[config.mk]
export PLATFORM = ihp-sg13g2
export DESIGN_NAME = posicionador_encouracado
export DESIGN_NICKNAME = d
export VERILOG_FILES = /design/src/rtl/posicionador_encouracado.sv
export SDC_FILE = /design/constraint.sdc
export NUM_CORES = 1
export LEC_CHECK = 0
export ABC_AREA = 0
export ABC_CLOCK_PERIOD_IN_PS = 1520
export BUFFER_PORTS_ARGS = -buffer_cell sg13g2_buf_2
export CAP_MARGIN = 15
export CORE_ASPECT_RATIO = 1.4
export CORE_MARGIN = 20
export CORE_UTILIZATION = 35
export CTS_CLUSTER_SIZE = 5
export DETAILED_ROUTE_END_ITERATION = 10
export HOLD_SLACK_MARGIN = 0.02
export SETUP_SLACK_MARGIN = 0.5
export SLEW_MARGIN = 40
export SYNTH_ARGS = -nofsm -noshare
export SYNTH_HDL_FRONTEND = slang
export SYNTH_SLANG_ARGS = --single-unit
[constraint.sdc]
create_clock -name clk -period 1.52 [get_ports clk]
set_input_delay 0.076 -clock clk [delete_from_list [all_inputs] [get_ports clk]]
set_output_delay 0.076 -clock clk [all_outputs]
set_load 0.01 [all_outputs]
[src/rtl/posicionador_encouracado.sv]
// Placement controller for the 4-cell Encouracado on the 8x8 map.
// ENCOURACADO_OVERLAP_CHECK_EN enables the occupancy check on confirm.
module posicionador_encouracado #(
    parameter logic [3:0] X_INI = 4'd1,
    parameter logic [3:0] Y_INI = 4'd1
) (
    input  logic        clk,
    input  logic        rst_n,
    input  logic        iniciar,
    input  logic        btn_cima,
    input  logic        btn_baixo,
    input  logic        btn_esq,
    input  logic        btn_dir,
    input  logic        btn_girar,
    input  logic        btn_confirma,
    input  logic [63:0] ocupado,
    output logic [63:0] posicoesEmbarcacao,
    output logic        pronto,
    output logic        erro
);

    typedef enum logic [1:0] {IDLE, PLACING, CHECK, DONE} estado_t;

    estado_t    estado;
    logic [3:0] ancX;
    logic [3:0] ancY;
    logic       vertical;
    logic [6:0] btnPrev;

    logic [6:0] btns;
    logic [6:0] ev;
    logic [6:0] acao;
    logic [3:0] cx [4];
    logic [3:0] cy [4];
    logic [3:0] nxtX;
    logic [3:0] nxtY;
    logic       movLegal;
    logic       girLegal;
    logic [63:0] vetor;

    // bit 0 has the highest priority; acao keeps only the lowest set event
    assign btns = {btn_dir, btn_esq, btn_baixo, btn_cima,
                   btn_girar, btn_confirma, iniciar};
    assign ev   = btns & ~btnPrev;
    assign acao = ev & (~ev + 7'd1);

    function automatic logic legal(input logic [3:0] x,
                                   input logic [3:0] y,
                                   input logic       v);
        if (v)
            return (x >= 4'd1) && (x <= 4'd8) && (y >= 4'd1) && (y <= 4'd5);
        else
            return (x >= 4'd1) && (x <= 4'd5) && (y >= 4'd1) && (y <= 4'd8);
    endfunction

    always_comb begin
        for (int i = 0; i < 4; i++) begin
            cx[i] = vertical ? ancX : ancX + 4'(i);
            cy[i] = vertical ? ancY + 4'(i) : ancY;
        end
    end

    always_comb begin
        nxtX = ancX;
        nxtY = ancY;
        unique case (1'b1)
            acao[3]: nxtY = ancY + 4'd1;
            acao[4]: nxtY = ancY - 4'd1;
            acao[5]: nxtX = ancX - 4'd1;
            acao[6]: nxtX = ancX + 4'd1;
            default: ;
        endcase
    end

    assign movLegal = legal(nxtX, nxtY, vertical);
    assign girLegal = legal(ancX, ancY, ~vertical);

    always_comb begin
        vetor = '0;
        if (estado != IDLE) begin
            vetor[0] = (estado == PLACING) || (estado == CHECK);
            vetor[1] = vertical;
            vetor[2] = (estado == DONE);
            for (int i = 0; i < 4; i++) begin
                vetor[3 + 8*i +: 4] = cx[i];
                vetor[7 + 8*i +: 4] = cy[i];
            end
        end
    end

`ifdef ENCOURACADO_OVERLAP_CHECK_EN
    logic hit;

    always_comb begin
        hit = 1'b0;
        for (int i = 0; i < 4; i++)
            hit = hit | ocupado[{cy[i][2:0] - 3'd1, cx[i][2:0] - 3'd1}];
    end
`else
    logic unusedOcupado;

    assign unusedOcupado = ^ocupado;
    assign erro          = 1'b0;
`endif

    always_ff @(posedge clk or negedge rst_n) begin
        if (!rst_n) begin
            estado             <= IDLE;
            ancX               <= X_INI;
            ancY               <= Y_INI;
            vertical           <= 1'b0;
            btnPrev            <= '0;
            posicoesEmbarcacao <= '0;
            pronto             <= 1'b0;
`ifdef ENCOURACADO_OVERLAP_CHECK_EN
            erro               <= 1'b0;
`endif
        end else begin
            btnPrev            <= btns;
            posicoesEmbarcacao <= vetor;
            pronto             <= 1'b0;
`ifdef ENCOURACADO_OVERLAP_CHECK_EN
            erro               <= 1'b0;
`endif
            case (estado)
                IDLE: begin
                    if (acao[0]) begin
                        ancX     <= X_INI;
                        ancY     <= Y_INI;
                        vertical <= 1'b0;
                        estado   <= PLACING;
                    end
                end
                PLACING: begin
                    unique case (1'b1)
                        acao[0]: begin
                            ancX     <= X_INI;
                            ancY     <= Y_INI;
                            vertical <= 1'b0;
                        end
                        acao[1]: estado <= CHECK;
                        acao[2]: begin
                            if (girLegal)
                                vertical <= ~vertical;
                        end
                        acao[3], acao[4], acao[5], acao[6]: begin
                            if (movLegal) begin
                                ancX <= nxtX;
                                ancY <= nxtY;
                            end
                        end
                        default: ;
                    endcase
                end
                CHECK: begin
`ifdef ENCOURACADO_OVERLAP_CHECK_EN
                    if (hit) begin
                        erro   <= 1'b1;
                        estado <= PLACING;
                    end else
`endif
                    begin
                        pronto <= 1'b1;
                        estado <= DONE;
                    end
                end
                DONE: begin
                    if (acao[0]) begin
                        ancX     <= X_INI;
                        ancY     <= Y_INI;
                        vertical <= 1'b0;
                        estado   <= PLACING;
                    end
                end
                default: estado <= IDLE;
            endcase
        end
    end

endmodule

==> results of run 1 <==
[metrics by stage]
step | hold slack, ps | power, mW | TNS [ps] | setup WS, ps | std cells
3_5_place_dp | 177 | 2.93 | -477 | -91.2 | 414
2_1_floorplan | 108 | 2.61 | 0 | 38.1 | 347
3_3_place_gp | 176 | 2.91 | -323 | -68.7 | 414
6_report | 64.9 | 3.49 | -373 | -97.9 | 446
4_1_cts | 58.9 | 3.47 | -307 | -68.8 | 440
5_1_grt | 43.8 | 3.67 | -1060 | -179 | 446
[final timing paths]
| kind | cells past startpoint | to | slack (ps) | from |
|---|---|---|---|---|
| worst max-delay path | 10 | ancX[1] | -100 | btnPrev[1] |
| worst max register to register | 10 | ancX[1] | -100 | btnPrev[1] |
| min in group clk | 5 | estado[0] | 190 | btn_confirma |
| worst min register to register | 2 | estado[1] | 360 | estado[1] |
| worst min-delay path | 1 | pronto | 60 | rst_n |
| max in group asynchronous | 3 | posicoesEmbarcacao[25] | 940 | rst_n |
[registers in the layout, summed over array words and instances, names as in the netlist]
name / flops
posicoesEmbarcacao: 31
ancY: 4
btnPrev: 7
pronto: 1
vertical: 1
ancX: 4
estado: 2
[routing by layer]
layer,vias to the layer above,track usage (%),wire (um)
Metal1,1281,-,-
Metal2,981,14.4,5410
Metal3,54,7.56,3860
Metal4,0,0,418
Metal5,-,0,0
[worst register-to-register path, delay by kind of cell (launching register included)]
family	cells	stage delay, ps
muxes	1	170
and+or+nand+nor	7	880
buffers and inverters	1	130
AOI/OAI and AO/OA	1	130
DFF	1	190
[power groups by stage]
stage	clock [mW]	sequential (mW)	combinational (mW)
5_1_grt	0.579	2.14	0.949
3_5_place_dp	0	2.15	0.781
4_1_cts	0.531	2.12	0.816
6_report	0.509	2.13	0.858
2_1_floorplan	0	2.17	0.442
3_3_place_gp	0	2.14	0.770
[layout by cell type (no fill, tap or decap), types with 2 or more instances in the layout]
master / netlist / routed
sg13g2_nor2_1: 47 / 42
sg13g2_nor4_2: 2 / 3
sg13g2_nand2b_2: 1 / 3
sg13g2_nor2_2: 0 / 5
sg13g2_and2_2: 0 / 2
sg13g2_a21oi_1: 15 / 12
sg13g2_nor4_1: 4 / 3
sg13g2_nor3_2: 1 / 4
sg13g2_xor2_1: 2 / 2
sg13g2_and2_1: 7 / 5
sg13g2_nor2b_1: 10 / 8
sg13g2_a21oi_2: 0 / 3
sg13g2_nand3b_1: 4 / 4
sg13g2_nand4_1: 2 / 2
sg13g2_buf_1: 44 / 72
sg13g2_buf_4: 1 / 11
sg13g2_and4_1: 2 / 2
sg13g2_mux2_1: 5 / 5
sg13g2_nand3_1: 9 / 9
sg13g2_inv_1: 10 / 15
sg13g2_tielo: 1 / 30
sg13g2_a221oi_1: 4 / 4
sg13g2_nand2_2: 1 / 3
sg13g2_buf_8: 1 / 3
sg13g2_buf_2: 3 / 49
sg13g2_or3_1: 4 / 3
sg13g2_nor2b_2: 2 / 4
sg13g2_nand2b_1: 11 / 9
sg13g2_o21ai_1: 9 / 9
sg13g2_a21o_1: 2 / 2
sg13g2_dfrbpq_2: 0 / 4
sg13g2_a22oi_1: 4 / 4
sg13g2_or2_1: 3 / 2
sg13g2_nor3_1: 13 / 10
sg13g2_dlygate4sd3_1: 0 / 7
sg13g2_dfrbpq_1: 50 / 46
sg13g2_nand2_1: 22 / 20
sg13g2_xnor2_1: 19 / 19
[cells by family (layout without fill, tap and decap cells)]
kind of cell,Yosys count,after routing
AND/OR/NAND/NOR,148,148
buffers and inverters,59,158
flip-flops,50,50
AO/OA/AOI/OAI,34,34
XOR/XNOR,21,21
multiplexers,5,5
other,1,30
[timing repair]
item / 4_1_cts / 5_1_grt
endpoints found under the hold margin: 7 / 0
gates resized for setup: 11 / 24
hold buffers: 7 / 0
pin swaps: 8 / 13
setup buffers: 4 / 6
setup endpoints to repair: 17 / 27
[layout make-up]
cell class	instances	area (um2)
multi-input combinational	208	2170
fill	877	7410
sequential	50	2460
clock inverter	6	32.7
tie	30	218
inverter	10	56.2
clock buffer	9	131
timing repair buffer	133	1180
==> out/summary.md, run 1 <==
* ports placed on the boundary: 139
* sw frac: 22.8%
* First-pass DRT Iterations: 4
* Relative slew margins: 90.8%
* post-synthesis instance total: 318
* unrepaired setup endpoints after global routing: true
* clock network power share: 14.6%
* TritonCTS Buffers: 9
* sequential group share of total power: 60.9%
* first-pass GRT wire length: 15,000 um
* violated checks: negative setup slack
* number of antenna-violating nets in the routed design: 0
* effective utilization at floorplan: 36.4%
* proportion of synthesized area in mux cells: 1.83%
* top_reg_cell synth: sg13g2_dfrbpq_1
* leakage: 483 nW
* Power Density: 560 nW/um2
* clock tree root buffer cell: sg13g2_buf_4
* vias post-DR: 2,316
* post-synthesis sequential element count: 50
* number of distinct library cell variants in the gate-level netlist after synthesis: 35
* Final min period: 1620 ps
* post-synthesis cell area: 4960 um2
* wire length after detailed routing: 9680 um
* clock input transition at the sequential cells of the worst setup and hold paths: 50 ps
* share of the synthesized netlist area taken by xor and xnor gates: 6.14%
* path type of the worst setup path: flip-flop to flip-flop
* status: finished, violations left
* remaining global-route overflow: 0
* pin count of the biggest net entering global routing: 9
* Num Clock Sinks: 50
* Util after Layout: 45.7%
* clock tree from TritonCTS: done
* post-detailed-placement cell area: 5740 um2
* required arrival time at the worst endpoint: 1650 ps
* setup-violating endpoint count in the final report: 7
* drc violations: 0
* number of warnings issued by yosys: 1
* dominant delay contributor by cell family on the critical path: simple AND/OR/NAND/NOR gates
* gpl congestion: 0.539
* biggest area consumer among synthesized cells: sg13g2_dfrbpq_1
* cell internal pwr: 2.70 mW
* number of max-cap violations: 0
* core area: 13,700 um2
* DP Wirelength: 7940 um
* Max Fanout on Critical Path: 8
* Clock Skew: 8.64 ps
* antenna violations before repair: 0
* via density per instance: 5.19
* type of the most critical hold path: primary input to async pin
* area share of and/or/nand/nor cells after synthesis: 26.8%
* worst-margin pin slew: 230 ps
* combinational family with the most area after synthesis: simple AND/OR/NAND/NOR gates
* # port buffers: 44
* syn avg cell area: 15.6 um2
* fraction of power consumed by combinational cells: 24.6%
* maximum buffer depth of the clock tree: 2
* worst-path cell chain: nand2b_2 -> nand3_1 -> buf_8 -> or3_1 -> and3_1 -> nor4_2 -> a22oi_1 -> or2_2 -> nor3_2 -> mux2_1
* area share of the largest cell type after synthesis: 49.3%
* area fraction in compound gates after synthesis: 6.94%
* number of antenna cells inserted: 0
* site row count: 36
* Final Hold Fails: 0
* Fmax achieved: 618 MHz
* vias in the first global route: 2,313
* critical path endpoint category: flip-flop
* pins over their slew limit: 0
* largest vdd supply drop: 0.00536 V
* per-cell routed wire length: 21.7 um
* top cells by area, synth: sg13g2_dfrbpq_1, sg13g2_nor2_1, sg13g2_buf_1
* final cycle utilization of the critical path: 106%
* pins over their fanout limit: 0
* layout cell share with drive strength beyond 1: 22.0%
* post-layout instance area: 6240 um2
* proportion of synthesized chip area in sequential cells: 49.3%
* area grow syn2layout: 25.8%
* arrival time reported for the critical path endpoint: 1740 ps
* Horiz. Die Dim: 141 um
* NumNets Final: 515
* number of DRC markers after the initial detailed-route iteration: 125
* CTS H-tree depth: 3
* commonest cells in the synthesized netlist: sg13g2_dfrbpq_1, sg13g2_nor2_1, sg13g2_buf_1
* Final WS setup: -97.9 ps
* sum of buffers and inverters on the critical path: 1
* Critical-path top delay cell: sg13g2_dfrbpq_1
* delay of the slowest critical-path stage: 190 ps
* die extent in y: 181 um
* net load switching power: 795 uW
* die area: 25,400 um2
* source-to-sink clock delay at the later pin of the worst-skew pair: 240 ps
* kind of launch point of the worst setup path: flip-flop
* most instantiated library cell after synthesis: sg13g2_dfrbpq_1
* Well-Tap Cells: 0
* GRT Util Overall: 5.29%
(Power assumes the default switching activity.)
==> run 2, diff against run 1 <==
--- a/config.mk
+++ b/config.mk
@@ -9,7 +9,6 @@
 export ABC_CLOCK_PERIOD_IN_PS = 1520
 export BUFFER_PORTS_ARGS = -buffer_cell sg13g2_buf_2
 export CAP_MARGIN = 15
-export CORE_ASPECT_RATIO = 1.4
 export CORE_MARGIN = 20
 export CORE_UTILIZATION = 35
 export CTS_CLUSTER_SIZE = 5
==> out/summary.md, run 2 (same netlist as run 1, synthesis figures left out) <==
* status: finished, violations left
* violated checks: negative setup slack
* CTS H-tree depth: 3, unchanged
* critical path endpoint category: flip-flop
* ports placed on the boundary: 139, unchanged
* path type of the worst setup path: flip-flop to flip-flop
* final setup TNS: -301 ps, +71.8 ps
* first-pass GRT wire length: 15,200 um, +1.4%
* number of flip-flops under the largest register name: 31, unchanged
* Max Fanout on Critical Path: 5, -3
* Well-Tap Cells: 0, unchanged
* drc violations: 0, unchanged
* DP Wirelength: 7780 um, -2.0%
* Metal3 Wirelength: 4950 um, +29%
* antenna violations before repair: 0, unchanged
* worst-margin pin slew: 229 ps, -0.442 ps
* PnR Total Power: 3.51 mW, +0.40%
* Num Clock Sinks: 50, unchanged
* die area: 25,300 um2, -0.53%
* unrepaired setup endpoints after global routing: true
* Util after Layout: 46.4%, +0.62 points
* R2R setup slack: -60 ps, +30 ps
* per-cell routed wire length: 22.0 um, +1.3%
* final hold slack: 90.3 ps, +25.4 ps
* number of antenna cells inserted: 0, unchanged
* type of the most critical hold path: primary input to async pin
* final cycle utilization of the critical path: 104%, -2.2 points
* clock input transition at the sequential cells of the worst setup and hold paths: 50 ps, about the same
* site row count: 30, -17%
* vias in the first global route: 2,446, +5.8%
* most common cell after layout, fill and taps aside: sg13g2_buf_1
* remaining global-route overflow: 0, unchanged
* Final WS setup: -64.0 ps, +33.9 ps
* vias post-DR: 2,419, +4.4%
* pins over their slew limit: 0, unchanged
* critical register-to-register path startpoint: btnPrev[0]
* required arrival time at the worst endpoint: 1650 ps, about the same
* capture instance of the worst register-to-register path: ancX[1]
* kind of launch point of the worst setup path: flip-flop
* GRT Util Overall: 5.20%, -0.090 points
* die extent in y: 159 um, -12%
* commonest cells after routing, fill and taps aside: sg13g2_buf_1, sg13g2_buf_2, sg13g2_dfrbpq_1, sg13g2_nor2_1, sg13g2_tielo
* registers with the highest flip-flop counts: posicoesEmbarcacao: 31 flops, btnPrev: 7 flops
* register with the highest flop count: posicoesEmbarcacao
* dominant delay contributor by cell family on the critical path: simple AND/OR/NAND/NOR gates
* Detail Route Metal4 WL: 167 um, -60%
* leakage: 485 nW, +0.39%
* clock tree root buffer cell: sg13g2_buf_4
* wire length after detailed routing: 9800 um, +1.3%
* number of antenna-violating nets in the routed design: 0, unchanged
* TritonCTS Buffers: 9, unchanged
* gpl congestion: 0.553, +2.7%
* pins over their fanout limit: 0, unchanged
* Horiz. Die Dim: 159 um, +13%
* Fill cells: 798, -9.0%
* layout cell share with drive strength beyond 1: 21.5%, -0.45 points
* delay of the slowest critical-path stage: 240 ps, +50 ps
* source-to-sink clock delay at the later pin of the worst-skew pair: 230 ps, about the same
* maximum buffer depth of the clock tree: 2, unchanged
* NumNets Final: 515, unchanged
* launch point of the critical path: btnPrev[0]
* number of cell instances on the worst register-to-register path: 9, -1
* number of DRC markers after the initial detailed-route iteration: 98, -22%
* area grow syn2layout: 25.5%
* Relative slew margins: 90.9%, about the same
* Fmax achieved: 631 MHz, +2.1%
* setup-violating endpoint count in the final report: 7, unchanged
* effective utilization at floorplan: 36.9%, +0.56 points
* core area: 13,400 um2, -1.5%
* clock tree from TritonCTS: done
* largest vdd supply drop: 0.00722 V, +35%
* area of the multi-input gates: 2150 um2, -0.67%
* number of max-cap violations: 0, unchanged
* sum of buffers and inverters on the critical path: 0, -1
* worst-path cell chain: nand2b_2 -> and3_2 -> nand2_2 -> a221oi_1 -> xnor2_1 -> a22oi_1 -> or2_2 -> nor3_2 -> mux2_1
* total routed wire length on the Metal2 layer: 4680 um, -13%
* area of all sequential standard cells: 2460 um2, unchanged
* Power Density: 563 nW/um2, +0.58%
* via density per instance: 5.42, +4.4%
* # port buffers: 44, unchanged
* Final Hold Fails: 0, unchanged
* pin count of the biggest net entering global routing: 9, unchanged
* Critical-path top delay cell: sg13g2_a221oi_1
* arrival time reported for the critical path endpoint: 1710 ps, -30 ps
* Clock Skew: 9.11 ps, +0.474 ps
* First-pass DRT Iterations: 4, unchanged
* Final min period: 1580 ps, -33.9 ps
==> run 2: what timing repair did <==
action                     4_1_cts  5_1_grt
hold buffers                     7        0
hold endpoints to repair         7        0
pin swaps                        7        5
resized for setup               15       14
setup endpoints to repair       17       22
setup buffers                    2        4
==> run 2: stage by stage <==
stage / instance area, um2 / cells / setup slack [ps]
final: 6230 / 446 / -64.0
after global placement: 5780 / 418 / -83.3
after global routing: 6230 / 446 / -140
after detailed placement: 5780 / 418 / -101
after floorplan: 5200 / 347 / 38.1
after CTS: 6140 / 442 / -41.2
==> run 2: worst max path at each step <==
stage	end	slack, ps	cells past startpoint
final	ancX[1]	-60	9
after floorplan	ancX[1]	40	10
after detailed placement	ancX[0]	-100	11
after CTS	ancX[1]	-40	10
after global placement	ancY[1]	-80	11
after global routing	ancY[1]	-140	10
==> run 2: power by group <==
group | internal, mW | total, mW | switching, mW
Sequential | 2.06 | 2.13 | 0.0648
Clock | 0.230 | 0.519 | 0.288
Combinational | 0.407 | 0.862 | 0.456
==> run 2: final cells by class <==
class / instances / share of cell area [%]
sequential: 50 / 39.4
multi-input combinational: 208 / 34.6
timing repair buffer: 133 / 19.0
tie: 30 / 3.49
clock buffer: 9 / 2.10
inverter: 10 / 0.902
clock inverter: 6 / 0.524
==> run 2: layer usage <==
metal | track usage, % | vias to the layer above | share of wire (%)
Metal4 | 0 | 0 | 1.7
Metal5 | 0 | - | 0
Metal2 | 11.4 | 1101 | 48
Metal3 | 9.60 | 36 | 51
Metal1 | - | 1282 | -
==> run 2: worst reg2reg max path: cells and delay by family, from the launching register on <==
kind | cells | stage delay [ps]
and+or+nand+nor | 5 | 620
AOI/OAI and AO/OA | 2 | 340
DFF | 1 | 190
muxes | 1 | 170
xor gates and xnor gates | 1 | 150
